[config.mk]
export PLATFORM = ihp-sg13g2
export DESIGN_NAME = regmap_access_arbiter
export DESIGN_NICKNAME = d
export VERILOG_FILES = /design/src/rtl/regmap_access_arbiter.sv
export SDC_FILE = /design/constraint.sdc
export NUM_CORES = 1
export LEC_CHECK = 0
export BUFFER_PORTS_ARGS = -buffer_cell sg13g2_buf_2
export CAP_MARGIN = 0
export CORE_ASPECT_RATIO = 0.6
export CORE_MARGIN = 20
export CORE_UTILIZATION = 54
export CTS_CLUSTER_SIZE = 5
export DETAILED_ROUTE_END_ITERATION = 10
export PLACE_DENSITY = 0.95
export SLEW_MARGIN = 25
export SYNTH_ARGS = -nofsm -noshare
export SYNTH_HDL_FRONTEND = slang
export SYNTH_SLANG_ARGS = --single-unit
[constraint.sdc]
create_clock -name clk_i -period 1.67 [get_ports clk_i]
set_input_delay 0.0835 -clock clk_i [delete_from_list [all_inputs] [get_ports clk_i]]
set_output_delay 0.0835 -clock clk_i [all_outputs]
set_load 0.01 [all_outputs]
[src/rtl/regmap_access_arbiter.sv]
// Round-robin arbiter that shares the register-map access port between
// requester A (SPI side) and requester B (sequencer/host).
module regmap_access_arbiter #(
  parameter int ADDR_WIDTH     = 7,
  parameter int DATA_WIDTH     = 8,
  parameter int NUM_CONFIG_REG = 96
) (
  input  logic                  clk_i,
  input  logic                  rst_i,

  input  logic                  a_req_i,
  input  logic                  a_we_i,
  input  logic [ADDR_WIDTH-1:0] a_addr_i,
  input  logic [DATA_WIDTH-1:0] a_wdata_i,
  output logic                  a_gnt_o,
  output logic                  a_rvalid_o,
  output logic [DATA_WIDTH-1:0] a_rdata_o,
  output logic                  a_wr_err_o,

  input  logic                  b_req_i,
  input  logic                  b_we_i,
  input  logic [ADDR_WIDTH-1:0] b_addr_i,
  input  logic [DATA_WIDTH-1:0] b_wdata_i,
  output logic                  b_gnt_o,
  output logic                  b_rvalid_o,
  output logic [DATA_WIDTH-1:0] b_rdata_o,
  output logic                  b_wr_err_o,

  output logic [ADDR_WIDTH-1:0] addr_o,
  output logic [DATA_WIDTH-1:0] write_data_o,
  output logic                  write_en_o,
  output logic                  read_en_o,
  input  logic [DATA_WIDTH-1:0] read_data_i,
  output logic                  busy_o
);

  typedef enum logic [1:0] {
    IDLE   = 2'd0,
    ACCESS = 2'd1,
    RESP   = 2'd2
  } state_e;

  // One extra bit so a limit equal to 2**ADDR_WIDTH still fits.
  localparam logic [ADDR_WIDTH:0] CfgLimit = (ADDR_WIDTH + 1)'(NUM_CONFIG_REG);

  state_e                state_q, state_d;
  logic                  owner_b_q, owner_b_d;
  logic                  last_b_q, last_b_d;
  logic                  we_q, we_d;
  logic [ADDR_WIDTH-1:0] addr_q, addr_d;
  logic [DATA_WIDTH-1:0] wdata_q, wdata_d;
  logic [DATA_WIDTH-1:0] a_rdata_q, a_rdata_d;
  logic [DATA_WIDTH-1:0] b_rdata_q, b_rdata_d;
  logic                  a_rvalid_q, a_rvalid_d;
  logic                  b_rvalid_q, b_rvalid_d;
  logic                  pick_b;
  logic                  wr_allowed;

  assign wr_allowed = ({1'b0, addr_q} < CfgLimit);

  always_comb begin
    // NOTE: every signal driven here gets a default first, so no path can
    // leave one unassigned and infer a latch.
    state_d    = state_q;
    owner_b_d  = owner_b_q;
    last_b_d   = last_b_q;
    we_d       = we_q;
    addr_d     = addr_q;
    wdata_d    = wdata_q;
    a_rdata_d  = a_rdata_q;
    b_rdata_d  = b_rdata_q;
    a_rvalid_d = 1'b0;
    b_rvalid_d = 1'b0;
    pick_b     = 1'b0;
    a_gnt_o    = 1'b0;
    b_gnt_o    = 1'b0;
    a_wr_err_o = 1'b0;
    b_wr_err_o = 1'b0;
    write_en_o = 1'b0;
    read_en_o  = 1'b0;

    unique case (state_q)
      IDLE: begin
        if (a_req_i || b_req_i) begin
          // B wins when alone, or on a tie when A was granted last.
          pick_b    = b_req_i && (!a_req_i || !last_b_q);
          owner_b_d = pick_b;
          last_b_d  = pick_b;
          we_d      = pick_b ? b_we_i    : a_we_i;
          addr_d    = pick_b ? b_addr_i  : a_addr_i;
          wdata_d   = pick_b ? b_wdata_i : a_wdata_i;
          state_d   = ACCESS;
        end
      end

      ACCESS: begin
        a_gnt_o = !owner_b_q;
        b_gnt_o = owner_b_q;
        if (we_q) begin
          if (wr_allowed) begin
            write_en_o = 1'b1;
          end else begin
            a_wr_err_o = !owner_b_q;
            b_wr_err_o = owner_b_q;
          end
          state_d = IDLE;
        end else begin
          read_en_o = 1'b1;
          state_d   = RESP;
        end
      end

      RESP: begin
        if (owner_b_q) begin
          b_rdata_d  = read_data_i;
          b_rvalid_d = 1'b1;
        end else begin
          a_rdata_d  = read_data_i;
          a_rvalid_d = 1'b1;
        end
        state_d = IDLE;
      end

      default: state_d = IDLE;
    endcase
  end

  always_ff @(posedge clk_i) begin
    if (rst_i) begin
      // NOTE: the read-data holding registers are reset along with the
      // control state, because both rdata outputs must read 0 after reset.
      state_q    <= IDLE;
      owner_b_q  <= 1'b0;
      last_b_q   <= 1'b1;
      we_q       <= 1'b0;
      addr_q     <= '0;
      wdata_q    <= '0;
      a_rdata_q  <= '0;
      b_rdata_q  <= '0;
      a_rvalid_q <= 1'b0;
      b_rvalid_q <= 1'b0;
    end else begin
      // NOTE: non-blocking assignments so every register samples the
      // pre-edge values regardless of statement order.
      state_q    <= state_d;
      owner_b_q  <= owner_b_d;
      last_b_q   <= last_b_d;
      we_q       <= we_d;
      addr_q     <= addr_d;
      wdata_q    <= wdata_d;
      a_rdata_q  <= a_rdata_d;
      b_rdata_q  <= b_rdata_d;
      a_rvalid_q <= a_rvalid_d;
      b_rvalid_q <= b_rvalid_d;
    end
  end

  assign addr_o       = addr_q;
  assign write_data_o = wdata_q;
  assign a_rdata_o    = a_rdata_q;
  assign b_rdata_o    = b_rdata_q;
  assign a_rvalid_o   = a_rvalid_q;
  assign b_rvalid_o   = b_rvalid_q;
  assign busy_o       = (state_q != IDLE);

endmodule

* Word level (Yosys, flattened, before mapping)
Index checks and enable logic that the tools add are counted.
Operators by class: order comparisons 1, equality and inequality tests 3, muxes and demuxes 21, bitwise operators 2, reductions and logical operators 12
Operator list (count):
- $mux 1 | 16
- $mux 8 | 1
- $lt 7x7->1 const B | 1
- $mux 7 | 1
- $reduce_and 2->1 | 3
- $mux 2 | 2
- $pmux 2 s2 | 1
- $logic_not 1->1 | 3
- $eq 2x1->1 const B | 1
- $eq 2x2->1 const B | 1
- $logic_not 2->1 | 1
- $logic_or 1x1->1 | 2
- $ne 2x2->1 const B | 1
- $not 1->1 | 2
- $reduce_bool 2->1 | 1
- $reduce_or 2->1 | 1
- $logic_and 1x1->1 | 1
Word-level totals: register bits 38, word-level logic and storage cells 49

* Depth between registers and ports, before layout
Gate-level depths: netlist (run 1).
depth after elaboration 4, gate-level depth with buffers 6, gate-level depth less buffers 4

* Worst setup path after synthesis (run 1)
No wires, ideal clock.
path kind flip-flop to flip-flop, start point reg state_q[1], end point reg b_rdata_q[7] (netlist: b_rdata_o[7]), setup time 0.126 ns, arrival time 0.659 ns, data required time 1.544 ns, path slack 0.885 ns, cell stages (with the launch flop) 5, path buffers 1, clock period less this slack 0.785 ns, cell sequence dfrbpq_1 -> nor2b_2 -> buf_2 -> nand3_1 -> a21oi_1
On the way: word-level cells in the longest chain between the ends 2
Ends and longest elaborated chain:
- from (decl) | RTL line 46 | state_e state_q, state_d;
- from (signal assigned) | RTL line 145 | state_q <= state_d;
- $eq 2x2->1 | RTL line 82 | unique case (state_q)
- $reduce_and 2->1 (no line)
- to (signal assigned) | RTL line 152 | b_rdata_q <= b_rdata_d;
- to (decl) | RTL line 53 | logic [DATA_WIDTH-1:0] b_rdata_q, b_rdata_d;
Every way passes these cells. A chain may end at the register's enable or synchronous reset.

* Final worst setup path (run 1)
start point reg state_q[0], end point out a_wr_err_o
On the way: word-level cells in the longest chain between the ends 2
Ends and longest elaborated chain:
- $eq 2x1->1 | RTL line 82
- $mux 1 | RTL line 82
- to (decl) | RTL line 18 | output logic a_wr_err_o,
Every way passes these cells.

==> impl_results.md, run 1 <==
- Detail Placement HPWL: 7657 um
- Fin crit period: 1.190 ns
- WL Metal3: 3669 um
- Std-Cell Rows: 16
- Primary flip-flop cell chosen by synthesis mapping: sg13g2_dfrbpq_1
- Final Wtd Congestion: 0.5435
- Worst-path maximum fanout: 5
- Inserted Clock Buffers: 9
- Clock root buffer master: sg13g2_buf_4
- Launch point of the critical path: state_q[0]
- Synth-to-layout area growth: 30.38%
- Launching point of the worst reg2reg path: last_b_q
- Buffer and inverter count on the worst path: 1
- Number of distinct standard cells referenced by the synthesized netlist: 25
- Yosys top cell area share: 0.5084
- Maximum clock rate: 840.2 MHz
- Critical path class: reg2out
- Area of the die: 15180 um2
- Status: completed
- Register bit count reported by yosys: 38
- Slew Limit Headroom: 0.9267
- Overall via count from detail_route: 2034
- Antenna diode count: 0
- Number of max-cap violations: 0
- Slew Limit Fails: 0
- First-pass detailed-route iteration total: 4
- Final Hold Fails: 0
- Die X: roughly 150 um
- Average wire length per cell after detail routing: 25.47 um
- Hold crit path type: in2reg
- Maximum buffer depth of the clock tree: 2
- Number of violations reported at the end of detailed-routing iteration 0: 137
- Inserted tap cell count: 0
- Worst Path Arrival: 1.11 ns
- Final-layout setup total negative slack: 0 ns
- Global-route wire length before repair: 14100 um
- Final cell count without fillers: 356
- Synth cell count leaders: sg13g2_dfrbpq_1 (38), sg13g2_a221oi_1 (32), sg13g2_o21ai_1 (26)
- Critical Path Source Type: register
- Maximum number of pins on one net before global-route repair: 9
- Setup crit end kind: output pin
- CTS Hold Buffers Added: 0
- Max IR drop VDD: 6.959 mV
- Metal2 Routed Length: between 5000 and 6000 um
- Number of max-fanout violations in the final report: 0
- CP peak stage delay: 0.25 ns
- Ratio of routed vias to standard cells: 5.713
- Core region area: between 6000 and 7000 um2
- Origin of the worst min-delay path: rst_i
- Clock latency of the later-clocked register in the worst-skew pair: 0.22 ns
- Cell total after placement: about 350
- I/O pin count: 84
- Final worst path period share: 0.7127
- Initial Utilization: 0.5707
- Top cell type by total area after synthesis: sg13g2_dfrbpq_1
- Via count of the first global-routing pass: 2126
- Number of port buffers: 83
- Die Ht: 103.8 um
- Fraction of final layout cells sized beyond drive strength 1: 0.2781
- Number of buffers inserted to repair setup after CTS: 0
- Top routing layer used: Metal4
- Net switching fraction of the power: 0.1935
- CTS tree: built
- Number of antenna violations at the first check in global routing: 0
- Yosys warnings: 1
- Static Leak: 130.1 nW
- Post-route antenna net violation count: 0
- Total global routing overflow: 0
- Ordered cell list for the critical path: nand2b_1, or2_1, nor4_1, buf_2
- Clock-pin slew on the worst setup and hold paths: 0.04 ns
- Switching power of the nets: 0.0003894 W
- Family with the most delay on the worst path: simple AND/OR/NAND/NOR gates
- CTS-repair resized insts: 0
- Biggest area contributors in the synthesized netlist: sg13g2_dfrbpq_1 (51%), sg13g2_a221oi_1 (13%), sg13g2_o21ai_1 (6.4%)
- Syn Inst Count: 217
- Most frequently used cell type in the post-synthesis netlist: sg13g2_dfrbpq_1
- Data required time of the worst path: 1.59 ns
- Worst Max-Slew Pin Slew: 0.1839 ns
- Post-Syn Area per Cell: 16.87 um2
- Sequential area share after synthesis: 0.5084
- Internal Dissipation: 0.001623 W
- Cell with the largest stage delay on the worst path: sg13g2_dfrbpq_1
- Power per unit of standard cell area: between 400 and 500 nW/um2
- Overall track demand over capacity in global routing: 0.08308
- Combinational Power Share: 0.143
- TritonCTS sink count: 38
- Mapped Area: 3661 um2
- Setup repair after global routing missed its margin: false
- Total Metal4 wirelength after detailed routing: about 340 um
- Post-route DRC: 0
- Final setup skew: 0.004347 ns
- Relative contribution of sequential cells to total power: 0.661
- Number of setup violations in the final report: 0
- Relative contribution of the clock network to total power: 0.196
- H-tree levels: 3
- Wirelength, routed: 9069 um
- Final net count: 400
- Post-route total power: ~0.002 W
[power groups by stage]
stage               Sequential [W]  Clock, W  Combinational, W
finish                     0.00133  0.000395          0.000287
CTS                        0.00133  0.000408          0.000282
global placement           0.00134         0          0.000272
global route               0.00133  0.000438          0.000320
detailed placement         0.00134         0          0.000281
floorplan                  0.00135         0          0.000173
[per-stage QoR]
step                hold WS, ns    util  setup WS [ns]  cell area [um2]
floorplan                0.1928       -         0.8848             3930
global placement         0.2449  0.7220         0.7070             4632
detailed placement       0.2480  0.7220         0.6196             4632
CTS                     0.01048  0.7441         0.4751             4774
global route           0.003986  0.7441         0.3628             4774
finish                  0.01963  0.7441         0.4798             4774
[sequential cells by signal, summed over array words and instances (netlist names)]
signal and cells:
we_q 1, state_q 2, b_rdata_o 8, write_data_o 8, last_b_q 1, owner_b_q 1, a_rdata_o 8, b_rvalid_o 1
a_rvalid_o 1, addr_o 7
[routing by layer]
metal / track usage / vias to the layer above
Metal5: 0 / -
Metal4: 0.003714 / 0
Metal3: 0.1178 / 55
Metal2: 0.2259 / 923
Metal1: - / 1056
[layout make-up]
class                           count  area (um2)
Clock buffer                        9       130.6
Clock inverter                      2       10.89
Fill cell                         291        1642
Inverter                           20       112.5
Multi-Input combinational cell    137        1419
Sequential cell                    38        1862
Tie cell                           38       275.8
Timing Repair Buffer              112       963.4
[cells in the final DEF, fill, tap and decap left out]
master and instances:
sg13g2_nor2_1 5, sg13g2_nand3_1 17, sg13g2_nor2_2 2, sg13g2_inv_2 2, sg13g2_buf_1 29, sg13g2_a221oi_1 32, sg13g2_tiehi 38, sg13g2_nand2_1 8
sg13g2_nor4_1 2, sg13g2_inv_1 20, sg13g2_nand2b_2 1, sg13g2_nand3b_1 2, sg13g2_a21oi_1 18, sg13g2_nor2b_2 1, sg13g2_buf_4 9, sg13g2_nand2_2 1
sg13g2_and2_1 17, sg13g2_buf_2 83, sg13g2_nand2b_1 2, sg13g2_nor3_1 2, sg13g2_dfrbpq_1 38, sg13g2_o21ai_1 26, sg13g2_or2_1 1
[path summary, 6_finish.rpt]
check	to	slack, ns	cells past startpoint
max	a_wr_err_o	0.48	4
min	a_rdata_o[3]	0.02	2
max reg2reg	write_data_o[7]	0.63	5
min reg2reg	state_q[1]	0.29	1
[worst register-to-register path, delay by kind of cell (launching register included)]
family / cells / stage delay (ns)
flip-flops: 1 / 0.21
AND/OR/NAND/NOR: 1 / 0.09
buffers and inverters: 2 / 0.31
AO/OA/AOI/OAI: 2 / 0.30
[kinds of logic after synthesis]
family / share of synthesized area
AO/OA/AOI/OAI: 0.2359
flip-flops: 0.5084
AND/OR/NAND/NOR: 0.1516
buffers and inverters: 0.1021
other: 0.001982
Note: power is estimated with default switching activity, not from simulation.
==> run 2, diff against run 1 <==
- CORE_UTILIZATION: 54 -> 45
- PLACE_DENSITY: 0.95 -> 0.85
- clock period: 1.67 -> 1.05 ns (I/O delays scaled with it)
==> run 2 against run 1 <==
Design area rose by 2.5%; power rose by 61%; routed wire length rose by 1.3%; sequential power rose by 59%; worst hold slack got worse by 0.0036 ns; clock power rose by 62%; register-to-register slack got worse by 0.55 ns; cell count rose by 2.0%; core utilization fell by 8.8 points; sequential share of layout area fell by 0.88 points; combinational power rose by 67%; clock-buffer cell count did not move; largest power group unchanged.
==> impl_results.md, run 2 (synthesized netlist as in run 1, its figures left out) <==
- Highest-count cells in the layout ignoring fill and taps: sg13g2_buf_2 (85), sg13g2_tiehi (38), sg13g2_dfrbpq_1 (36), sg13g2_a221oi_1 (32), sg13g2_buf_1 (31)
- CTS tree: built
- Number of max-fanout violations in the final report: 0 (unchanged)
- Average wire length per cell after detail routing: 25.32 um (-0.62%)
- Smallest setup slack after layout: 0.04961 ns (-0.4302 ns)
- Worst R2R Path Depth: 5 (unchanged)
- Std-Cell Rows: 17 (+1)
- Origin of the worst min-delay path: read_data_i[0]
- Ratio of routed vias to standard cells: 5.620 (-1.6%)
- Power per unit of standard cell area: 660.1 nW/um2 (+57%)
- H-tree levels: 3 (unchanged)
- Number of antenna violations at the first check in global routing: 0 (unchanged)
- Post-route antenna net violation count: 0 (unchanged)
- TritonCTS sink count: 38 (unchanged)
- Wirelength, routed: 9190 um (+1.3%)
- Clock-pin slew on the worst setup and hold paths: 0.04 ns (about the same)
- Worst Max-Slew Pin Slew: 0.1931 ns (+0.009180 ns)
- Data required time of the worst path: 1.00 ns (-0.59 ns)
- Clock latency of the later-clocked register in the worst-skew pair: 0.22 ns (about the same)
- Worst Hold Path Cells: 3 (+1)
- Fin crit period: about 1 ns
- Clock root buffer master: sg13g2_buf_4
- Hold crit path type: in2reg
- Total global routing overflow: 0 (unchanged)
- Maximum buffer depth of the clock tree: 2 (unchanged)
- Leading cell type in the layout, fill and taps excluded: sg13g2_buf_2
- Number of violations reported at the end of detailed-routing iteration 0: 139 (+1.5%)
- Area of the multi-input gates: 1446 um2 (+1.9%)
- Worst-path maximum fanout: 5 (unchanged)
- Fraction of final layout cells sized beyond drive strength 1: 0.2948 (+0.01668)
- Die X: 156.5 um (+6.9%)
- Antenna diode count: 0 (unchanged)
- Inserted Clock Buffers: 9 (unchanged)
- Slew Limit Headroom: 0.9230 (-0.003661)
- Register area: 1865 um2 (+0.19%)
- Final Hold Fails: 0 (unchanged)
- Setup repair after global routing missed its margin: false
- Dpl ws: 0.1268 ns (-0.4928 ns)
- Final-layout setup total negative slack: 0 ns (unchanged)
- Final cell count without fillers: 363 (+2.0%)
- Detail Placement HPWL: 7534 um (-1.6%)
- Synth-to-layout area growth: 33.65%
- Overall track demand over capacity in global routing: 0.07284 (-0.01024)
- Die Ht: 109.9 um (+5.9%)
- Final Wtd Congestion: 0.5637 (+3.7%)
- Filler Cell Count: 385 (+32%)
- Crit Reg-Reg Endpoint: we_q
- Final worst path period share: 0.9528
- Number of max-cap violations: 0 (unchanged)
- Final setup skew: 0.005973 ns (+0.001626 ns)
- Static Leak: 187.2 nW (+44%)
- Global-route wire length before repair: 13960 um (-0.97%)
- First-pass detailed-route iteration total: 4 (unchanged)
- Post-route DRC: 0 (unchanged)
- I/O pin count: 84 (unchanged)
- Critical path class: reg2out
- Worst Path Arrival: 0.95 ns (-0.16 ns)
- Initial Utilization: 0.4905 (-0.08018)
- Via count of the first global-routing pass: 2108 (-0.85%)
- Worst Hold Path EP: a_rdata_o[0]
- Number of setup violations in the final report: 0 (unchanged)
- Cell total after placement: 348 (+0.87%)
- Core region area: 7464 um2 (+16%)
- Slew Limit Fails: 0 (unchanged)
- Final net count: 407 (+1.8%)
- Max IR drop VDD: 4.827 mV (-31%)
- Reg2reg setup slack: 0.08 ns (-0.55 ns)
- Area of the die: 17190 um2 (+13%)
- Status: completed
- Final cell utilization of the core: 0.6556 (-0.08849)
- Launching point of the worst reg2reg path: state_q[0]
- Inserted tap cell count: 0 (unchanged)
- Critical Path Source Type: register
- Overall via count from detail_route: 2040 (+0.29%)
- Setup crit end kind: output pin
- Maximum number of pins on one net before global-route repair: 9 (unchanged)
- Maximum clock rate: 999.6 MHz
- Number of port buffers: 83 (unchanged)
## run 2: cell count changes in the layout (fill, tap and decap cells not counted), sizes merged
| cell | previous run | this run |
|---|---|---|
| dlygate4sd3 | 0 | 2 |
| buf | 121 | 126 |
## run 2: per-stage QoR
stage / cell area, um2 / hold WS [ns] / total power [W]
2_1_floorplan: 3930 / 0.1618 / 0.002416
3_3_place_gp: 4674 / 0.2216 / 0.002575
3_5_place_dp: 4674 / 0.2277 / 0.002589
4_1_cts: 4839 / 0.001916 / 0.003228
5_1_grt: 4893 / 0.001190 / 0.003351
6_report: 4893 / 0.01608 / 0.003230
## run 2: worst max-delay path: stages (launching register included)
cell             delay [ns]
sg13g2_dfrbpq_2        0.21
sg13g2_nand2b_2        0.13
sg13g2_buf_1           0.08
sg13g2_buf_1           0.11
sg13g2_nor2_1          0.10
sg13g2_buf_2           0.11
## run 2: how the worst max path moves through the flow
stage,end,slack [ns],from
after floorplan,b_rdata_o[7],0.26,state_q[1]
after global placement,addr_o[2],0.18,state_q[0]
after detailed placement,write_data_o[0],0.13,state_q[0]
after CTS,a_wr_err_o,0.02,state_q[0]
after global routing,read_en_o,0.006,state_q[1]
final,read_en_o,0.05,state_q[1]
## run 2: area by class of cell
| class | count | share of cell area |
|---|---|---|
| clock buffer | 9 | 0.02670 |
| clock inverter | 2 | 0.002225 |
| inverter | 20 | 0.02299 |
| multi-input combinational | 137 | 0.2955 |
| sequential | 38 | 0.3812 |
| tie | 38 | 0.05636 |
| timing repair buffer | 119 | 0.2151 |
## run 2: report_power, final
part / internal (W) / total [W] / switching, W
combinational: 0.000202 / 0.000478 / 0.000276
sequential: 0.00207 / 0.00211 / 0.0000386
clock: 0.000320 / 0.000640 / 0.000320
total: 0.00260 / 0.00323 / 0.000634
## run 2: what timing repair did
action	4_1_cts	5_1_grt
hold endpoints to repair	1	1
resized for setup	0	5
endpoints found under the setup margin	2	2
pin swaps	0	1
cloned	0	0
hold buffers	1	1
setup buffers	1	1
## run 2: metal layers
metal	routed length (um)	GRT usage	vias up
Metal1	-	-	1072
Metal3	4415	0.1236	62
Metal2	4551	0.1729	906
Metal5	0	0	-
Metal4	223	0	0
